### config.mk
export PLATFORM = ihp-sg13g2
export DESIGN_NAME = pipe_adder283
export DESIGN_NICKNAME = d
export VERILOG_FILES = /design/src/rtl/pipe_adder283.sv
export SDC_FILE = /design/constraint.sdc
export NUM_CORES = 1
export LEC_CHECK = 0
export BUFFER_PORTS_ARGS = -buffer_cell sg13g2_buf_2
export CAP_MARGIN = 40
export CORE_MARGIN = 20
export CORE_UTILIZATION = 57
export CTS_CLUSTER_SIZE = 7
export DETAILED_ROUTE_END_ITERATION = 7
export MAX_ROUTING_LAYER = Metal4
export PLACE_DENSITY = 0.81
export SKIP_CTS_REPAIR_TIMING = 1
export SLEW_MARGIN = 5
export SYNTH_ARGS = -nofsm -noshare
export SYNTH_HDL_FRONTEND = slang
export SYNTH_SLANG_ARGS = --single-unit
### constraint.sdc
create_clock -name CLK -period 1.4 [get_ports CLK]
set_input_delay 0.07 -clock CLK [delete_from_list [all_inputs] [get_ports CLK]]
set_output_delay 0.07 -clock CLK [all_outputs]
set_load 0.05 [all_outputs]
### src/rtl/pipe_adder283.sv
// pipe_adder283: pipelined carry-lookahead adder/subtractor.
// One 4-bit lookahead slice per stage; the carry between slices is registered,
// upper operand bits ride along in skew registers and finished low sum bits
// travel forward with the word. A single global enable stalls every stage.
module pipe_adder283 #(
  parameter int W = 16
) (
  input  logic         CLK,
  input  logic         RST_N,
  input  logic         in_valid,
  output logic         in_ready,
  input  logic [W-1:0] a,
  input  logic [W-1:0] b,
  input  logic         cin,
  input  logic         sub,
  output logic         out_valid,
  input  logic         out_ready,
  output logic [W-1:0] sum,
  output logic         cout,
  output logic         ovf
);

  localparam int N = W / 4;

  // 4-bit carry-lookahead slice: returns {carry_out, sum[3:0]}
  function automatic logic [4:0] cla4(input logic [3:0] x,
                                      input logic [3:0] y,
                                      input logic       c);
    logic [3:0] g;
    logic [3:0] p;
    logic [3:0] hs;
    logic       c1;
    logic       c2;
    logic       c3;
    logic       c4;
    g  = x & y;
    p  = x | y;
    hs = ~g & p;
    c1 = g[0] | (p[0] & c);
    c2 = g[1] | (p[1] & g[0]) | (p[1] & p[0] & c);
    c3 = g[2] | (p[2] & g[1]) | (p[2] & p[1] & g[0]) | (p[2] & p[1] & p[0] & c);
    c4 = g[3] | (p[3] & g[2]) | (p[3] & p[2] & g[1]) | (p[3] & p[2] & p[1] & g[0])
       | (p[3] & p[2] & p[1] & p[0] & c);
    return {c4, hs ^ {c3, c2, c1, c}};
  endfunction

  logic         en;
  logic         accept;
  logic [W-1:0] b_eff;
  logic         c0;

  // The whole pipe moves together unless a finished result is waiting
  assign en       = ~out_valid | out_ready;
  assign in_ready = en;
  assign accept   = in_valid & en;

  // Subtraction is addition of the inverted operand with an inverted carry-in
  assign b_eff = sub ? ~b : b;
  assign c0    = cin ^ sub;

  for (genvar k = 0; k < N; k++) begin : g_stage
    logic           valid_r;
    logic           carry_r;
    logic [4*k+3:0] sum_r;
    logic [4*k+3:0] sum_d;
    logic [3:0]     op_a;
    logic [3:0]     op_b;
    logic           op_c;
    logic           op_v;
    logic [4:0]     res;

    if (k == 0) begin : g_src
      assign op_a  = a[3:0];
      assign op_b  = b_eff[3:0];
      assign op_c  = c0;
      assign op_v  = accept;
      assign sum_d = res[3:0];
    end else begin : g_src
      assign op_a  = g_stage[k-1].g_skew.a_r[3:0];
      assign op_b  = g_stage[k-1].g_skew.b_r[3:0];
      assign op_c  = g_stage[k-1].carry_r;
      assign op_v  = g_stage[k-1].valid_r;
      assign sum_d = {res[3:0], g_stage[k-1].sum_r};
    end

    assign res = cla4(op_a, op_b, op_c);

    // Capture this slice's carry, the grown sum word and the slot's valid bit
    always_ff @(posedge CLK or negedge RST_N) begin
      if (!RST_N) begin
        valid_r <= 1'b0;
        carry_r <= 1'b0;
        sum_r   <= '0;
      end else if (en) begin
        valid_r <= op_v;
        carry_r <= res[4];
        sum_r   <= sum_d;
      end
    end

    if (k < N - 1) begin : g_skew
      logic [W-4*k-5:0] a_r;
      logic [W-4*k-5:0] b_r;
      logic [W-4*k-5:0] a_d;
      logic [W-4*k-5:0] b_d;

      if (k == 0) begin : g_first
        assign a_d = a[W-1:4];
        assign b_d = b_eff[W-1:4];
      end else begin : g_next
        assign a_d = g_stage[k-1].g_skew.a_r[W-4*k-1:4];
        assign b_d = g_stage[k-1].g_skew.b_r[W-4*k-1:4];
      end

      // Delay the not-yet-used upper operand bits until their slice's stage
      always_ff @(posedge CLK or negedge RST_N) begin
        if (!RST_N) begin
          a_r <= '0;
          b_r <= '0;
        end else if (en) begin
          a_r <= a_d;
          b_r <= b_d;
        end
      end
    end

    if (k == N - 1) begin : g_last
      logic ovf_r;
      logic carry_top_in;

      // Carry into the top bit is recovered as sum ^ a ^ b' of that bit
      assign carry_top_in = res[3] ^ op_a[3] ^ op_b[3];

      // Signed overflow: carry into the MSB disagrees with carry out of it
      always_ff @(posedge CLK or negedge RST_N) begin
        if (!RST_N) begin
          ovf_r <= 1'b0;
        end else if (en) begin
          ovf_r <= carry_top_in ^ res[4];
        end
      end
    end
  end

  assign out_valid = g_stage[N-1].valid_r;
  assign sum       = g_stage[N-1].sum_r;
  assign cout      = g_stage[N-1].carry_r;
  assign ovf       = g_stage[N-1].g_last.ovf_r;

endmodule

======== After elaboration in Yosys (flattened, before gate mapping) ========
Index checks and enable logic that the tools add are counted.
operators by class
  mux-type cells .......................... 1
  bitwise operators ....................... 132
operators with widths
  cell                count
  AND 1 bit           65
  OR 1 bit            41
  AND 4 bit           8
  two-way mux 16 bit  1
  NOT 16 bit          1
  NOT 4 bit           4
  OR 4 bit            4
  XOR 4 bit           4
  XOR 1 bit           4
  NOT 1 bit           1
word-level totals
  flip-flop bits (word level) ............. 97
  bits of input ports ..................... 38
  output and inout bits ................... 20
  logic and storage cells ................. 152

======== Logic depth before layout (Yosys ltp) ========
Gate-level depths: netlist (run 1).
  word-level depth ........................ 9
  mapped depth ............................ 6
  depth with buffers taken out ............ 6

======== Worst setup path after synthesis (run 1) ========
Ideal clock, no wire load.
  path type ............................... register -> register
  start ................................... register g_stage[3].valid_r, in the netlist out_valid
  end ..................................... register g_stage[2].g_skew.a_r[2]
  setup time .............................. 0.138 ns
  arrival ................................. 0.993 ns
  required time ........................... 1.262 ns
  path slack .............................. 0.269 ns
  stages on the path, launching flop included .. 7
  buffers on the path ..................... 2
  clock period less this slack ............ 1.131 ns
  path through ............................ dfrbpq_1 nor2b_1 buf_1 inv_1 buf_1 nand2_1 o21ai_1
on the way
  word-level cells in the longest chain between the ends .. 2
RTL lines
  element                   RTL line  RTL
  start: declaration        62        logic valid_r;
  start signal: assignment  95        valid_r <= op_v;
  NOT 1 bit                 53        assign en = ~out_valid | out_ready;
  OR 1 bit                  53
  net in_ready              11        output logic in_ready,
  end signal: assignment    118       a_r <= '0;
  end signal: assignment    121       a_r <= a_d;
  end: declaration          102       logic [W-4*k-5:0] a_r;
The timed path passes the listed nets, and every way through them passes these cells.
A chain may end at the register's enable or synchronous reset.

======== Final worst setup path (run 1) ========
  start ................................... register g_stage[3].valid_r, in the netlist out_valid
  end ..................................... output in_ready
on the way
  word-level cells in the longest chain between the ends .. 2
RTL lines
  element           RTL line
  NOT 1 bit         53
  OR 1 bit          53
  end: declaration  11
Every way passes these cells.

==> flow_summary.toml, run 1 <==
[routing]
drtPass1Iterations = 4
highest_layer = "Metal4"
drt-metal2-wl_mm = 6.79
metal3_length_mm = 5.13
metal4RoutedLength_um = 185
vias = 3025
drc_errors = 0
routed_wl_mm = 12.1
drt_iter0_markers = 175
wl_per_cell_um = 23.3
antenna_left = 0
vias_per_cell = 5.83

[sta]
final-hold-violation-count = 0
drv_fanout = 1
slew_viol_final = 0
tightest_slew_ns = 0.263
min_period_ns = 1.29
rsz0062_at_grt = "no"
fmaxAchievable_mhz = 777
fin_skew_ns = 0.00330
fin_crit_sh_pct = 92.0
post-route-worst-setup-slack_ns = 0.113
finalSetupViolCount = 0
relSlewSlack_pct = 89.5

[clocking]
cts-root-buf = "buf_4"
cts_tree = "built"
clockBufferDepth = 2
clkLatencyLatePin_ns = 0.34
cts.reportedPaths.clkPinSlew_ns = 0.04
cts_buffers = 17
clkSinkCount = 97
htree_levels = 4

[critical_path]
critical_path_class = "reg -> out"
endpoint_kind = "primary output"
start_kind = "register"
crit_path_max_fanout = 8
crit_arrival_ns = 1.22
worstPathRequired_ns = 1.33

[finish]
drive_gt1_share_pct = 16.2
stdcell_count = 519
syn_to_final_growth_pct = 21.3
nNetsFinal = 544
antenna_cells = 0
fin_area_sq_um = 9610

[synthesis]
synth_cell_type_count = 23
yosysTopAreaCellShare_pct = 60.0
yosys.area.top_type = "dfrbpq_1"
synth_flop_cell = "dfrbpq_1"
synth_area_leaders = "dfrbpq_1 (60%), mux2_1 (13%), xnor2_1 (6.2%)"
mappedNetlistArea_sq_um = 7930
synth_nets = 411
syn_area_per_cell_sq_um = 21.2
synth.most_common_cell = "dfrbpq_1"
yosys-top-cells-count = "dfrbpq_1 (97), mux2_1 (58), o21ai_1 (46)"
synth_cells = 373
synth_seq_cells = 97
yosysSeqAreaShare_pct = 60.0
ys_warn_count = 1

[global_routing]
grt_pass1_wl_mm = 19.2
first_global_vias = 3102
grt_usage_pct = 9.48
antenna_found_initial = 0
grt_max_degree = 17
grt-ovfl-total = 0

[floorplanning]
row_count = 30
dieHeight_um = 158
die_w_um = 158
io_pins = 58
die_area_sq_um = 24900
core_area_sq_um = 13300
well_tap_count = 0
initial_core_util_pct = 59.4

[place]
port_buffers = 57
gp_congestion = 0.621
preCtsSetupSlack_ns = 0.206
dp_hpwl_mm = 9.17
placement.cell_area_sq_um = 8670
dp_cells = 459

[outcome]
violations = "fanout limit"
outcome = "finished with violations"

[power_and_ir_drop]
p_leak_nw = 310
p_per_area_nw_per_um2 = 1070
peakVddDrop_v = 0.0120

[worst_hold_path]
worstHoldPathType = "in -> reg"

[job]
maxCapViolations = 0
-- worst paths after layout --
path | from | end | slack (ns) | cells after the start
max in group asynchronous | RST_N | g_stage[0].g_skew.a_r[4] | 0.57 | 4
worst min-delay path | sub | g_stage[0].g_skew.b_r[3] | 0.02 | 3
worst min register to register | sum[15] | sum[15] | 0.28 | 2
worst max-delay path | out_valid | in_ready | 0.11 | 5
worst max register to register | g_stage[2].g_skew.a_r[0] | ovf | 0.22 | 6
min in group asynchronous | RST_N | g_stage[1].g_skew.a_r[6] | 0.31 | 2
-- stage by stage --
stage | total power (W) | setup TNS (ns) | util (%) | hold WS, ns
2_1_floorplan | 0.00795 | 0 | - | 0.166
3_3_place_gp | 0.00861 | 0 | 65.0 | 0.247
3_5_place_dp | 0.00874 | 0 | 65.0 | 0.247
4_1_cts | 0.0103 | -0.128 | 68.6 | -0.109
5_1_grt | 0.0108 | 0 | 72.1 | 0.00985
6_report | 0.0103 | 0 | 72.1 | 0.0168
-- layout by cell type (no fill, tap or decap), drive strengths merged, types with 9 or more instances in the layout --
cell type	synthesis	layout
buf	17	120
nor2	12	12
xor2	9	9
dlygate4sd3	0	28
nand2	42	42
xnor2	34	34
inv	9	24
nor3	9	9
o21ai	46	46
a21oi	16	16
dfrbpq	97	97
mux2	59	59
-- where the power goes --
part / total [W] / switching, W / internal, W
clock network: 0.00159 / 0.000691 / 0.000895
logic: 0.00284 / 0.00146 / 0.00138
registers: 0.00589 / 0.000492 / 0.00540
total: 0.0103 / 0.00264 / 0.00767
-- worst max-delay path, stage by stage, from the launching register on --
cell	delay [ns]
dfrbpq_1	0.19
nor2b_2	0.17
inv_2	0.12
buf_8	0.11
buf_1	0.14
buf_4	0.14
-- layer usage --
layer   track usage, %  vias to the layer above
Metal2            17.7                     1344
Metal4          0.0186                        0
Metal3            10.5                       47
Metal1               -                     1634
Metal5               -                        -
-- logic make-up after synthesis --
kind of cell,synth area share [%]
buffers and inverters,2.20
muxes,13.5
xor gates and xnor gates,7.88
and+or+nand+nor,8.04
DFF,60.0
AOI/OAI and AO/OA,8.40
-- area by class of cell --
class,count,area [sq um]
multi-input combinational,250,3000
timing repair buffer,131,1340
sequential,97,4750
clock inverter,15,81.6
fill,551,3720
clock buffer,17,392
inverter,9,50.8
-- registers in the layout (all words and copies together), names as in the netlist --
| name | count |
|---|---|
| ovf | 1 |
| sum | 16 |
| cout | 1 |
| out_valid | 1 |
| g_stage.g_skew.a_r | 24 |
| g_stage.g_skew.b_r | 24 |
| g_stage.sum_r | 24 |
| g_stage.carry_r | 3 |
| g_stage.valid_r | 3 |
Power figures use the tool's default switching activity.
==> inputs of run 2 (changes only) <==
ABC_AREA = 1   (was not set)
==> run 2 against run 1 <==
The flow still finishes with violations (fanout limit). Synthesized area down 0.64%. Register-to-register slack about the same. Setup slack better by 0.013 ns. Sequential power down 3%. Highest routed layer unchanged.
==> flow_summary.toml, run 2 <==
[outcome]
outcome = "finished with violations"
violations = "fanout limit"

[routing]
wl_per_cell_um = 22.0
drt_iter0_markers = 111
routed_wl_mm = 12.1
drc_errors = 0
antenna_left = 0
vias = 3061
vias_per_cell = 5.56
drtPass1Iterations = 4

[floorplanning]
die_area_sq_um = 24800
die_w_um = 158
core_area_sq_um = 13300
row_count = 30
initial_core_util_pct = 59.3
io_pins = 58
well_tap_count = 0
dieHeight_um = 158

[synthesis]
ys_warn_count = 1
synth_cells = 408
yosysSeqAreaShare_pct = 60.3
synth.most_common_cell = "dfrbpq_1"
synth_area_leaders = "dfrbpq_1 (60%), mux2_1 (9.7%), nand2_1 (6.0%)"
yosys-top-cells-count = "dfrbpq_1 (97), nand2_1 (65), mux2_1 (42), nor2_1 (42), o21ai_1 (34)"
synth_cell_type_count = 25
synth_flop_cell = "dfrbpq_1"
mappedNetlistArea_sq_um = 7870
yosys.area.top_type = "dfrbpq_1"
synth_nets = 446
yosysTopAreaCellShare_pct = 60.3
synth_seq_cells = 97
syn_area_per_cell_sq_um = 19.3

[clocking]
cts.reportedPaths.clkPinSlew_ns = 0.04
cts_buffers = 17
clockBufferDepth = 2
clkLatencyLatePin_ns = 0.34
htree_levels = 4
clkSinkCount = 97
cts-root-buf = "buf_4"
cts_tree = "built"

[sta]
tns_ns = 0
relSlewSlack_pct = 90.5
drv_fanout = 1
finalSetupViolCount = 0
fin_skew_ns = 0.00461
fmaxAchievable_mhz = 785
tightest_slew_ns = 0.238
min_period_ns = 1.27
rsz0062_at_grt = "no"
final-hold-violation-count = 0
post-route-worst-setup-slack_ns = 0.126
whs_ns = 0.0102
slew_viol_final = 0
fin_crit_sh_pct = 91.0

[place]
preCtsSetupSlack_ns = 0.239
gp_congestion = 0.652
placement.cell_area_sq_um = 8550
port_buffers = 57
dp_hpwl_mm = 9.24

[critical_path]
endpoint_kind = "primary output"
start_kind = "register"
crit_arrival_ns = 1.20
crit_path_max_fanout = 8
critical_path_class = "reg -> out"
worstPathRequired_ns = 1.33

[global_routing]
grt_busiest_layer = "Metal2"
grt-ovfl-total = 0
metal2_usage_pct = 17.4
grt_usage_pct = 9.43
antenna_found_initial = 0
grtUsagemetal4_pct = 0
grt_max_degree = 17
grtUsagemetal3_pct = 10.6
first_global_vias = 3108
grt_pass1_wl_mm = 19.0

[power_and_ir_drop]
p_per_area_nw_per_um2 = 1040
p_leak_nw = 310
combPwrFrac_pct = 26.2
peakVddDrop_v = 0.0126
pwr-share-clk_pct = 15.9
power_switching_share_pct = 25.8
power.internal_w = 0.00734
p_sw_w = 0.00255
pwr-share-seq_pct = 57.8

[finish]
syn_to_final_growth_pct = 20.2
drive_gt1_share_pct = 16.2
nNetsFinal = 576
utilization_pct = 71.3
top_regs = "g_stage.g_skew.a_r: 24 flops, g_stage.g_skew.b_r: 24 flops, g_stage.sum_r: 24 flops"
final_cell_mix = "dfrbpq_1 (97), nand2_1 (65), buf_2 (60), mux2_1 (42), nor2_1 (42)"
fin_area_sq_um = 9470
antenna_cells = 0
final_common_cell = "dfrbpq_1"

[worst_hold_path]
worstHoldPathType = "in -> reg"

[job]
maxCapViolations = 0
[run 2: logic make-up (layout without fill, tap and decap cells)]
kind of cell | count (synthesis) | count (layout) | synth area share (%)
AO/OA/AOI/OAI | 64 | 64 | 7.65
XOR/XNOR | 26 | 26 | 4.79
buffers and inverters | 46 | 189 | 4.40
flip-flops | 97 | 97 | 60.3
multiplexers | 42 | 42 | 9.68
AND/OR/NAND/NOR | 133 | 133 | 13.1
[run 2: path summary, 6_finish.rpt]
path	slack, ns	from	cells after the start	end
max in group asynchronous	0.53	RST_N	4	g_stage[0].g_skew.a_r[4]
worst max-delay path	0.13	out_valid	4	in_ready
worst min register to register	0.29	g_stage[0].g_skew.b_r[6]	2	g_stage[0].g_skew.b_r[6]
worst min-delay path	0.01	out_ready	4	g_stage[0].g_skew.b_r[11]
min in group asynchronous	0.34	RST_N	2	g_stage[0].sum_r[1]
worst max register to register	0.21	out_valid	6	g_stage[2].g_skew.b_r[2]
[run 2: critical path: stages (launching register included)]
cell	delay (ns)
dfrbpq_1	0.18
nor2b_1	0.23
inv_2	0.12
buf_1	0.16
buf_2	0.17
[run 2: final cells by class]
type / instances / area (sq um)
clock buffer: 17 / 392
clock inverter: 15 / 81.6
fill: 573 / 3810
inverter: 28 / 161
multi-input combinational: 265 / 2780
sequential: 97 / 4750
timing repair buffer: 129 / 1300
[run 2: power groups by stage]
stage,clock network (W),registers (W),logic (W)
floorplan,0,0.00608,0.00151
global placement,0,0.00573,0.00244
detailed placement,0,0.00577,0.00254
CTS,0.00160,0.00573,0.00256
global route,0.00169,0.00582,0.00286
finish,0.00158,0.00572,0.00259
[run 2: through the flow]
stage                     total power, W  instances
after global routing              0.0104        551
after CTS                        0.00990        524
after floorplan                  0.00759        408
after global placement           0.00818        492
after detailed placement         0.00831        492
final                            0.00989        551
[run 2: per-layer routing]
layer	share of wire, %	wire length [um]
Metal2	56	6810
Metal3	42	5110
Metal4	1.6	193
Metal5	0	0
==> inputs of run 3 (changes only) <==
CORE_UTILIZATION = 52   (was 57)
PLACE_DENSITY = 0.78   (was 0.81)
clock period = 1.1 ns   (was 1.4 ns; I/O delays follow)
==> run 3 against run 2 <==
The flow still finishes with violations (fanout limit). Global-route usage fell by 0.48 points. Hold slack improved by 0.030 ns. Die area rose by 7.1%. Largest power group unchanged. Highest routed layer unchanged.
==> flow_summary.toml, run 3 (same netlist as run 2, synthesis figures left out) <==
[sta]
fin_crit_sh_pct = 92.9
tightest_slew_ns = 0.214
min_period_ns = 1.02
drv_fanout = 1
slew_viol_final = 0
fmaxAchievable_mhz = 978
fin_skew_ns = 0.00908
relSlewSlack_pct = 91.5
tns_ns = 0
rsz0062_at_grt = "no"
final-hold-violation-count = 0
finalSetupViolCount = 0
post-route-worst-setup-slack_ns = 0.0776

[floorplanning]
well_tap_count = 0
row_count = 31
io_pins = 58
dieHeight_um = 163
die_w_um = 163
die_area_sq_um = 26600
core_area_sq_um = 14400
initial_core_util_pct = 54.7

[clocking]
clkSinkCount = 97
cts-root-buf = "buf_4"
htree_levels = 4
cts_buffers = 17
clkLatencyLatePin_ns = 0.34
cts_tree = "built"
cts.reportedPaths.clkPinSlew_ns = 0.04
clockBufferDepth = 2

[routing]
vias_per_cell = 5.37
routed_wl_mm = 12.2
drc_errors = 0
drt_iter0_markers = 87
antenna_left = 0
metal3_length_mm = 5.20
drtPass1Iterations = 4
highest_layer = "Metal4"
wl_per_cell_um = 21.5
vias = 3039
drt-metal2-wl_mm = 6.64
metal4RoutedLength_um = 336

[global_routing]
grt_pass1_wl_mm = 19.2
grt-ovfl-total = 0
grt_max_degree = 17
first_global_vias = 3099
grt_usage_pct = 8.95
antenna_found_initial = 0

[job]
maxCapViolations = 0

[critical_path]
critPathTopFamily = "buffers and inverters"
crit_chain = "nor2b_2 -> buf_2 -> buf_1 -> buf_4 -> buf_2 -> mux2_1"
worst_path_max_delay_cell = "dfrbpq_1"
start_kind = "register"
cp_common_cell = "buf_2"
critPathMaxStageDelay_ns = 0.18
crit_buf_inv = 4
worstPathRequired_ns = 1.32
crit_arrival_ns = 1.25
critical_path_class = "reg -> reg"
endpoint_kind = "register"
crit_path_max_fanout = 8

[worst_hold_path]
worstHoldPathType = "in -> reg"

[place]
preCtsSetupSlack_ns = 0.0783
port_buffers = 57
gp_congestion = 0.640
placement.cell_area_sq_um = 8740
dp_hpwl_mm = 9.27

[power_and_ir_drop]
p_per_area_nw_per_um2 = 1310
peakVddDrop_v = 0.0250
power_switching_share_pct = 25.6
pwr-share-seq_pct = 56.8
power.internal_w = 0.00955
p_total_w = 0.0128
combPwrFrac_pct = 27.6
p_sw_w = 0.00329
p_leak_nw = 366
pwr-share-clk_pct = 15.6

[finish]
final_cell_mix = "dfrbpq_1 (95), buf_2 (68), nand2_1 (62), mux2_1 (42), nor2_1 (41)"
antenna_cells = 0
final_common_cell = "dfrbpq_1"
nNetsFinal = 591
top_regs = "g_stage.g_skew.a_r: 24 flops, g_stage.g_skew.b_r: 24 flops, g_stage.sum_r: 24 flops"
drive_gt1_share_pct = 20.1
syn_to_final_growth_pct = 24.0
fin_area_sq_um = 9760

[outcome]
violations = "fanout limit"
outcome = "finished with violations"
run 3: power by group through the flow:
stage / registers [W] / logic, W / clock network [W]
after detailed placement: 0.00734 / 0.00338 / 0
after global placement: 0.00731 / 0.00327 / 0
final: 0.00729 / 0.00355 / 0.00200
after global routing: 0.00741 / 0.00392 / 0.00219
after CTS: 0.00730 / 0.00339 / 0.00205
after floorplan: 0.00773 / 0.00192 / 0
run 3: metal layers:
metal	up-vias	GRT usage, %
Metal5	-	-
Metal4	0	0
Metal3	40	10.2
Metal2	1284	16.3
Metal1	1715	-
run 3: path summary, 6_finish.rpt:
check	end	slack, ns	from	cells after the start
min in group asynchronous	g_stage[0].g_skew.a_r[7]	0.32	RST_N	2
setup reg to reg	sum[1]	0.08	out_valid	6
hold / removal	sum[15]	0.04	out_ready	5
max in group asynchronous	g_stage[2].valid_r	0.34	RST_N	4
hold reg to reg	g_stage[0].g_skew.b_r[7]	0.29	g_stage[0].g_skew.b_r[7]	2
setup / recovery	sum[1]	0.08	out_valid	6
run 3: metrics by stage:
step	utilization (%)	instances	hold slack, ns
floorplan	-	408	0.152
global placement	60.7	500	0.236
detailed placement	60.7	500	0.248
CTS	64.0	532	-0.121
global route	67.8	566	0.0368
finish	67.8	566	0.0403
run 3: cell type report:
type	count	area (sq um)
Clock inverter	15	81.6
Fill cell	651	4640
Clock buffer	17	392
Sequential cell	97	4760
Inverter	28	165
Timing Repair Buffer	144	1570
Multi-Input combinational cell	265	2790
run 3: worst min-delay path, cell delays in order:
cell,delay (ns)
buf_2,0.06
nor2b_2,0.04
buf_2,0.09
inv_4,0.05
a21oi_1,0.06
